`config.mk`:
```
export PLATFORM = asap7
export DESIGN_NAME = camera_capture
export DESIGN_NICKNAME = d
export VERILOG_FILES = /design/src/rtl/camera_capture.sv
export SDC_FILE = /design/constraint.sdc
export NUM_CORES = 1
export LEC_CHECK = 0
export ABC_AREA = 1
export BUFFER_PORTS_ARGS = -buffer_cell BUFx2_ASAP7_75t_R
export CELL_PAD_IN_SITES_DETAIL_PLACEMENT = 2
export CELL_PAD_IN_SITES_GLOBAL_PLACEMENT = 2
export CORE_MARGIN = 1
export CORE_UTILIZATION = 36
export CORNER = BC
export CTS_CLUSTER_SIZE = 28
export DETAILED_ROUTE_END_ITERATION = 12
export PLACE_DENSITY = 0.79
export SYNTH_ARGS = -nofsm -noshare
export SYNTH_HDL_FRONTEND = slang
export SYNTH_SLANG_ARGS = --single-unit
```
`constraint.sdc`:
```
# times in ps, capacitances in fF
create_clock -name pclk -period 180 [get_ports pclk]
set_input_delay 18 -clock pclk [delete_from_list [all_inputs] [get_ports pclk]]
set_output_delay 18 -clock pclk [all_outputs]
set_load 1 [all_outputs]
```
`src/rtl/camera_capture.sv`:
```
// camera_capture: turns a YUV422 camera byte stream into 1-bit thresholded framebuffer writes.
// Only luma is used; each Y/C byte pair yields one pixel written one cycle after the chroma byte.
module camera_capture #(
    parameter int ADDR_WIDTH = 15,
    parameter int H_PIXELS = 160,
    parameter int V_LINES = 120,
    parameter logic [7:0] THRESHOLD = 8'd128
) (
    input  logic                  pclk,
    input  logic                  reset_n,
    input  logic [7:0]            data_in,
    input  logic                  h_ref,
    input  logic                  v_sync,
    output logic                  we,
    output logic [ADDR_WIDTH-1:0] write_addr,
    output logic                  pixel,
    output logic                  frame_done
);
    localparam int CW = $clog2(2 * H_PIXELS + 1);
    localparam int LW = $clog2(V_LINES + 1);
    localparam logic [CW-1:0] H_COLS = CW'(H_PIXELS);
    localparam logic [LW-1:0] V_ROWS = LW'(V_LINES);
    localparam logic [ADDR_WIDTH-1:0] H_STEP = ADDR_WIDTH'(H_PIXELS);
    localparam logic [ADDR_WIDTH-1:0] BASE_MAX = ADDR_WIDTH'(V_LINES * H_PIXELS);

    typedef enum logic [1:0] {WAIT_FRAME, WAIT_LINE, BYTE_Y, BYTE_C} state_t;

    state_t                  state;
    logic                    seen_vs;
    logic [CW-1:0]           col;
    logic [LW-1:0]           line;
    logic [ADDR_WIDTH-1:0]   line_base;
    logic [7:0]              luma;

    always_ff @(posedge pclk or negedge reset_n) begin
        if (!reset_n) begin
            state      <= WAIT_FRAME;
            seen_vs    <= 1'b0;
            we         <= 1'b0;
            write_addr <= '0;
            pixel      <= 1'b0;
            frame_done <= 1'b0;
            line       <= '0;
            col        <= '0;
            line_base  <= '0;
            luma       <= '0;
        end else begin
            we         <= 1'b0;
            frame_done <= 1'b0;
            if (state == WAIT_FRAME) begin
                if (v_sync) begin
                    seen_vs <= 1'b1;
                end else if (seen_vs) begin
                    seen_vs   <= 1'b0;
                    line      <= '0;
                    col       <= '0;
                    line_base <= '0;
                    state     <= WAIT_LINE;
                end
            end else if (v_sync) begin
                // an aborting v_sync already counts as the high half of the frame sync
                seen_vs    <= 1'b1;
                col        <= '0;
                frame_done <= line != '0;
                state      <= WAIT_FRAME;
            end else if (state == WAIT_LINE) begin
                if (h_ref) begin
                    luma  <= data_in;
                    col   <= '0;
                    state <= BYTE_C;
                end
            end else if (!h_ref) begin
                if (col != '0 && line < V_ROWS) begin
                    line      <= line + LW'(1);
                    line_base <= (line_base >= BASE_MAX - H_STEP) ? BASE_MAX : line_base + H_STEP;
                end
                col   <= '0;
                state <= WAIT_LINE;
            end else if (state == BYTE_Y) begin
                luma  <= data_in;
                state <= BYTE_C;
            end else begin
                if (col < H_COLS && line < V_ROWS) begin
                    we         <= 1'b1;
                    write_addr <= line_base + ADDR_WIDTH'(col);
                    pixel      <= luma >= THRESHOLD;
                end
                if (col != '1) col <= col + CW'(1);
                state <= BYTE_Y;
            end
        end
    end
endmodule

```
==> results of run 1 <==
[cells by family after synthesis]
kind of cell | synth area share
other cells | 0.000951
fa+ha+maj | 0.00285
buf+inv | 0.0878
compound gates | 0.190
simple gates | 0.281
xor+xnor | 0.0419
flops | 0.396
[sequential cells by signal, indices dropped and copies added, names as in the netlist]
name        flops
line            7
col             9
state           2
we              1
frame_done      1
seen_vs         1
line_base      10
pixel           1
luma            1
write_addr     15
[report_power, final]
| part | switching, W | internal, W |
|---|---|---|
| clock network | 0.000137 | 0.000120 |
| registers | 0.0000658 | 0.000389 |
| logic | 0.000338 | 0.000312 |
[metrics by stage]
step                      setup slack (ps)  total power, W  area, um2
after global placement               -5.06         0.00103       56.9
after detailed placement             -9.00         0.00105       56.9
after CTS                            -9.13         0.00134       60.5
after global routing                 -16.0         0.00142       62.1
after floorplan                      -14.9        0.000877       48.5
final                                -11.5         0.00136       62.1
[final cells by class]
type	count	area, um2	share of cell area
clock buffer	7	0.860	0.0138
clock inverter	1	0.0729	0.00117
inverter	55	2.65	0.0427
multi-input combinational	229	25.0	0.402
sequential	48	18.2	0.293
tap	82	2.39	0.0385
tie	48	2.10	0.0338
timing repair buffer	120	10.8	0.174
timing repair inverter	1	0.0583	0.000939
[placed cells by master, fill, tap and decap left out, drive strengths merged, types with 18 or more instances in the layout]
master     netlist  layout
AND3            18      18
AO21            23      23
BUF             12     127
DFFASRHQN       48      48
INV             55      57
NAND2           57      57
NOR2            37      37
OAI21           24      24
TIEHI            1      48
[worst max-delay path by stage]
stage	endpoint	slack, ps	cells past startpoint
floorplan	write_addr[5]$_DFFE_PN0P_	-15	8
global placement	col[2]$_DFFE_PN0P_	-5	9
detailed placement	col[3]$_DFFE_PN0P_	-9	9
CTS	write_addr[12]$_DFFE_PN0P_	-9	7
global route	write_addr[12]$_DFFE_PN0P_	-16	7
finish	write_addr[10]$_DFFE_PN0P_	-11	9
[worst register-to-register path: cells and delay by family (launching register included)]
kind                   cells  stage delay (ps)
AOI/OAI and AO/OA          3               40
and+or+nand+nor            3               22
buffers and inverters      3               58
DFF                        1               58
[what timing repair did]
action	CTS	global route
endpoints found under the hold margin	22	0
pin swaps	23	32
setup buffers	14	12
endpoints found under the setup margin	32	36
hold buffers	8	0
cloned	2	1
gates resized for setup	13	12
[per-layer routing]
| metal | global-route usage | wire length [um] | vias to the layer above |
|---|---|---|---|
| M1 | - | - | 1360 |
| M3 | 0.167 | 592 | 92 |
| M5 | 0.0144 | 16 | 0 |
| M7 | 0 | 0 | - |
| M4 | 0.0161 | 40 | 17 |
| M6 | 0 | 0 | 0 |
| M2 | 0.169 | 439 | 1988 |
==> impl_metrics.toml, run 1 <==
[routing]
routedWlPerCell_um = 1.84
drtPass1Iterations = 3
drt_iter0_drc = 33
finalWirelength_um = 1090
drc_errors = 0
avgViaCountPerCell = 5.85
antenna_left = 0
via_count = 3457

[critical_path]
reg2regPathDepth = 9
reg2reg_from = "col[8]$_DFFE_PN0P_"
end_kind = "register"
cp.required_ps = 211
cp_common_cell = "BUFx3"
worstSetupStartpointType = "register"
critPathLaunch = "col[8]$_DFFE_PN0P_"
arrival_ps = 223
cp_slowest_stage_delay_ps = 58
cp.buffers_inverters = 3
crit_chain = "BUFx3, NOR2x2, OAI21x1, OAI21x1, BUFx3, NAND2x2, BUFx3, NAND2x2, OAI22x1"
cpMaxStageDelayCell = "DFFASRHQNx1"
regToRegEndpoint = "write_addr[10]$_DFFE_PN0P_"
crit_fanout = 5
worstSetupPathType = "reg -> reg"
crit_family = "flip-flops"
rrSetupSlack_ps = -11

[cells_and_area]
fin_util = 0.500
drive_gt1_frac = 0.422
antennaDiodeCount = 0
nNetsFinal = 520
area_growth_syn_to_layout_pct = 35.1
nFillCells = 864
fin_cells = 591

[floorplan]
die_area_um2 = 177
core_um2 = 124
die_y_um = 13.3
ios = 30
die_w_um = 13.3
rows = 41
start_util = 0.370

[synth]
yosysWarnings = 1
ys_top_cells_by_area = "DFFASRHQNx1, NAND2x1, NOR2x1, OAI21x1, INVx1"
synth.most_common_cell = "NAND2x1"
yosysSeqAreaShare = 0.396
synth_top_area_share = 0.396
synth_top_area_cell = "DFFASRHQNx1"
synthTopCellsByCount = "NAND2x1, DFFASRHQNx1, INVx1"
async_flop_share = 1.00
syn_inst = 345
avgSynthCellArea_um2 = 0.133
yosysUniqueCellTypes = 34
ys_seq_elements = 48
syn_area_um2 = 46.0
synthFlopType = "DFFASRHQNx1"

[grt]
grt-ovfl-total = 0
grt_max_degree = 31
grt_usage = 0.0756
grt_pass1_wl_um = 1720
first_global_vias = 3486

[sta]
max_freq_mhz = 5220
tns_ps = -180
tightest_slew_ps = 64.6
setup_violations = 32
hold_viol = 0
worst_slack_ps = -11.5
post-route-period-util = 1.06
fin_skew_ps = 3.42
drv_slew = 0
finalCriticalPeriod_ps = 191
rsz0062_at_grt = "yes"
max_slew_margin = 0.798
whs_ps = 2.13

[cts]
insertion_delay_ps = 45
path_clk_slew_ps = 22
cts.path.max_buffers = 2
cts_buffers = 5
ctsRootBufferMaster = "BUFx4"
cts_sinks = 48
cts_htree_levels = 2
cts_tree = "done"

[placement]
port-buffer-count = 22
gp_congestion = 0.548
dp.cells = 547
dp_hpwl_um = 770

[pwr]
power_density_mw_per_mm2 = 21900
p_leak_nw = 39.9
vdd_ir_drop_max_mv = 9.58

[min_path]
min_path_cells = 4
hold_path_class = "in -> reg"
min-delay-start = "v_sync"
hold_path_end = "seen_vs$_DFFE_PN0P_"

[outcome]
outcome = "finished with violations"
violations = "negative setup slack"

[flow_run]
cap_violations = 0
Power figures use the tool's default switching activity.
==> run 2: changes to the inputs <==
Settings changed: BUFFER_PORTS_ARGS -buffer_cell BUFx2_ASAP7_75t_R to -buffer_cell BUFx4_ASAP7_75t_R, SLEW_MARGIN from default to 10.
==> impl_metrics.toml, run 2 (synthesis results as in run 1) <==
[critical_path]
cp.buffers_inverters = 1
crit_cells = 7
worstSetupPathType = "reg -> reg"
end_kind = "register"
arrival_ps = 222
crit_chain = "AND4x1, NAND2x1, NOR2x1, OAI21x1, BUFx6f, AOI21x1, NOR2x1"
worstSetupStartpointType = "register"
cpMaxStageDelayCell = "DFFASRHQNx1"
cp_slowest_stage_delay_ps = 60
crit_fanout = 6
crit_family = "flip-flops"
cp_common_cell = "NOR2x1"
cp.required_ps = 211
reg2regPathDepth = 7

[grt]
first_global_vias = 3397
grt_pass1_wl_um = 1640
grt_usage = 0.0721
grt_max_degree = 49
grt-ovfl-total = 0

[cells_and_area]
final_common_cell = "BUFx3"
top_regs = "write_addr: 15 flops, line_base: 10 flops, col: 9 flops"
nFillCells = 831
final_cell_mix = "BUFx3, DFFASRHQNx1, TIEHIx1"
nNetsFinal = 505
area_growth_syn_to_layout_pct = 33.1
antennaDiodeCount = 0
drive_gt1_frac = 0.395
fin_util = 0.492
top_register = "write_addr"
largest_register_ffs = 15

[sta]
tns_ps = -218
drv_slew = 0
tightest_slew_ps = 93.0
finalCriticalPeriod_ps = 191
max_freq_mhz = 5240
hold_viol = 0
fin_skew_ps = 3.62
post-route-period-util = 1.06
worst_slack_ps = -11.0
rsz0062_at_grt = "yes"
setup_violations = 33
max_slew_margin = 0.709

[pwr]
p_leak_nw = 38.5
vdd_ir_drop_max_mv = 9.43
power_density_mw_per_mm2 = 23200

[cts]
cts.path.max_buffers = 2
path_clk_slew_ps = 21
cts_sinks = 48
cts_htree_levels = 2
cts_tree = "done"
insertion_delay_ps = 44
ctsRootBufferMaster = "BUFx4"
cts_buffers = 5

[floorplan]
die_w_um = 13.3
die_y_um = 13.3
die_area_um2 = 177
core_um2 = 124
start_util = 0.370
ios = 30
rows = 41

[min_path]
hold_path_class = "in -> reg"
min_path_cells = 2

[routing]
m2_length_um = 394
via_count = 3280
wl_m3_um = 561
drtPass1Iterations = 3
drc_errors = 0
drt_iter0_drc = 24
finalWirelength_um = 1010
wl_m4_um = 42
routedWlPerCell_um = 1.76
avgViaCountPerCell = 5.69
antenna_left = 0

[outcome]
violations = "negative setup slack"
outcome = "finished with violations"

[placement]
port-buffer-count = 22
dp_hpwl_um = 765
gp_congestion = 0.559

[flow_run]
cap_violations = 0
==> run 2: cell count changes in the layout (fill, tap and decap cells not counted), moves of 2 or more <==
cell / before / now
BUFx12: 0 / 2
NAND2x1: 41 / 45
BUFx6f: 13 / 10
BUFx2: 29 / 7
INVx2: 8 / 5
BUFx3: 78 / 66
BUFx4: 5 / 27
NAND2x2: 16 / 12
==> run 2: where the power goes <==
| part | leakage (nW) | switching [W] | internal [W] |
|---|---|---|---|
| logic | 32.5 | 0.000325 | 0.000339 |
| clock network | 0.989 | 0.000133 | 0.000167 |
| registers | 5.03 | 0.0000650 | 0.000389 |
| total | 38.5 | 0.000523 | 0.000895 |
==> run 2: per-stage QoR <==
step | hold slack (ps) | worst slack, ps | cells | area [um2] | total power (W)
2_1_floorplan | 1.10 | -14.9 | 392 | 48.5 | 0.000877
3_3_place_gp | 38.3 | -5.05 | 548 | 57.6 | 0.00106
3_5_place_dp | 37.4 | -8.21 | 548 | 57.6 | 0.00107
4_1_cts | 2.07 | -9.50 | 568 | 60.3 | 0.00140
5_1_grt | 1.08 | -16.6 | 576 | 61.2 | 0.00147
6_report | 2.52 | -11.0 | 576 | 61.2 | 0.00142
==> run 2: repair_timing <==
item,in CTS,in global routing
pin swaps,19,14
resized for setup,16,7
hold buffers,6,0
cloned,2,1
setup buffers,5,7
endpoints found under the setup margin,33,43
hold endpoints to repair,51,0
==> run 2: worst reg2reg max path, stage delays in order, from the launching register on <==
cell and delay, ps:
DFFASRHQNx1 60, AND4x1 22, NAND2x1 12, NOR2x1 14, OAI21x1 27, BUFx6f 24, AOI21x1 10, NOR2x1 9
==> run 2: layout make-up <==
type	count	area, um2	area share
inverter	55	2.68	0.0438
timing repair inverter	1	0.0875	0.00143
tap	82	2.39	0.0391
sequential	48	18.2	0.297
timing repair buffer	105	9.99	0.163
clock buffer	8	1.15	0.0188
tie	48	2.10	0.0343
multi-input combinational	229	24.6	0.402
==> run 2: path summary, 6_finish.rpt <==
kind,start,to,slack [ps]
max,col[8]$_DFFE_PN0P_,line[6]$_DFFE_PN0P_,-11
min,h_ref,state[1]$_DFFE_PN0P_,3
max reg2reg,col[8]$_DFFE_PN0P_,line[6]$_DFFE_PN0P_,-11
min reg2reg,write_addr[13]$_DFFE_PN0P_,write_addr[13]$_DFFE_PN0P_,39
max in group asynchronous,reset_n,col[8]$_DFFE_PN0P_,126
min in group asynchronous,reset_n,luma[7]$_DFFE_PN0P_,11
==> run 2: layer usage <==
metal	up-vias	share of wire	track usage
M6	0	0	0
M3	86	0.55	0.165
M5	0	0.014	0.0139
M1	1330	-	-
M7	-	0	0
M2	1850	0.39	0.154
M4	14	0.041	0.0148
==> run 3: changes to the inputs <==
Settings changed: CORE_ASPECT_RATIO from default to 1.4.
==> impl_metrics.toml, run 3 (synthesis results as in run 1) <==
[sta]
tns_ps = -104
worst_slack_ps = -7.88
post-route-period-util = 1.04
whs_ps = 3.49
drv_slew = 0
rsz0062_at_grt = "yes"
fin_skew_ps = 2.80
max_freq_mhz = 5320
setup_violations = 30
hold_viol = 0
tightest_slew_ps = 96.5
max_slew_margin = 0.698
finalCriticalPeriod_ps = 188

[outcome]
outcome = "finished with violations"
violations = "negative setup slack"

[cells_and_area]
drive_gt1_frac = 0.384
largest_register_ffs = 15
final_cell_mix = "BUFx3, DFFASRHQNx1, TIEHIx1"
fin_util = 0.484
fin_cells = 585
top_regs = "write_addr: 15 flops, line_base: 10 flops, col: 9 flops"
final_cell_area_um2 = 60.8
area_growth_syn_to_layout_pct = 32.3
final_common_cell = "BUFx3"
nFillCells = 854
nNetsFinal = 499
top_register = "write_addr"
antennaDiodeCount = 0

[cts]
cts_htree_levels = 2
cts_buffers = 5
ctsRootBufferMaster = "BUFx4"
cts_tree = "done"
insertion_delay_ps = 43
cts.path.max_buffers = 2
cts_sinks = 48
path_clk_slew_ps = 20

[pwr]
p_leak_nw = 37.8
vdd_ir_drop_max_mv = 5.38
power_density_mw_per_mm2 = 21900

[routing]
drc_errors = 0
drt_iter0_drc = 36
avgViaCountPerCell = 5.47
routedWlPerCell_um = 1.69
finalWirelength_um = 986
drtPass1Iterations = 3
antenna_left = 0
via_count = 3198

[critical_path]
worstSetupStartpointType = "register"
worstSetupPathType = "reg -> reg"
crit_fanout = 5
cp.required_ps = 210
end_kind = "register"
arrival_ps = 218

[grt]
first_global_vias = 3479
grt-ovfl-total = 0
grt_max_degree = 49
grt_usage = 0.0715
grt_pass1_wl_um = 1630

[flow_run]
cap_violations = 0

[placement]
place_area_um2 = 58.1
dp_hpwl_um = 793
port-buffer-count = 22
gp_congestion = 0.543
dp.cells = 564

[floorplan]
die_area_um2 = 178
rows = 49
die_w_um = 11.6
start_util = 0.366
core_um2 = 126
ios = 30
die_y_um = 15.4

[min_path]
hold_path_class = "in -> reg"
run 3: final cells by class:
type	count	area [um2]	share of cell area
flip-flops and latches	48	18.2	0.299
inverters	55	2.61	0.0429
clock buffers	7	0.860	0.0141
multi-input cells	229	24.7	0.405
repair buffers	100	9.55	0.157
well taps	98	2.86	0.0470
tie cells	48	2.10	0.0345
run 3: per-layer routing:
| layer | share of wire | wire (um) | track usage |
|---|---|---|---|
| M2 | 0.34 | 337 | 0.129 |
| M3 | 0.61 | 601 | 0.184 |
| M4 | 0.026 | 26 | 0.00986 |
| M5 | 0.020 | 20 | 0.0169 |
| M6 | 0 | 0 | 0 |
| M7 | 0 | 0 | 0 |
run 3: worst paths after layout:
path | from | end | slack [ps] | cells after the start
worst max-delay path | col[8]$_DFFE_PN0P_ | write_addr[13]$_DFFE_PN0P_ | -8 | 8
worst min-delay path | h_ref | luma[7]$_DFFE_PN0P_ | 3 | 3
worst max register to register | col[8]$_DFFE_PN0P_ | write_addr[13]$_DFFE_PN0P_ | -8 | 8
worst min register to register | write_addr[13]$_DFFE_PN0P_ | write_addr[13]$_DFFE_PN0P_ | 40 | 1
max in group asynchronous | reset_n | seen_vs$_DFFE_PN0P_ | 125 | 4
min in group asynchronous | reset_n | frame_done$_DFF_PN0_ | 11 | 3
run 3: repair_timing:
item / 4_1_cts / 5_1_grt
hold buffers: 4 / 1
pin swaps: 16 / 15
setup endpoints to repair: 39 / 42
setup buffers: 7 / 2
resized for setup: 10 / 5
hold endpoints to repair: 51 / 1
run 3: worst max-delay path: stages (launching register included):
cell	delay (ps)
DFFASRHQNx1	55
BUFx3	21
NOR2x1	10
OAI21x1	13
OAI21x1	21
NAND3x1	19
BUFx3	17
NAND2x2	6
OAI22x1	8
run 3: power by group:
part	switching [W]	total, W	leakage [nW]	internal, W
Clock	0.000128	0.000245	0.685	0.000117
Sequential	0.0000662	0.000456	5.03	0.000389
Combinational	0.000316	0.000630	32.1	0.000314
Total	0.000510	0.00133	37.8	0.000821
run 3: stage by stage:
step	setup slack [ps]	total power (W)
after floorplan	-14.9	0.000877
after global placement	-2.52	0.00106
after detailed placement	-5.58	0.00108
after CTS	-7.04	0.00134
after global routing	-14.3	0.00138
final	-7.88	0.00133
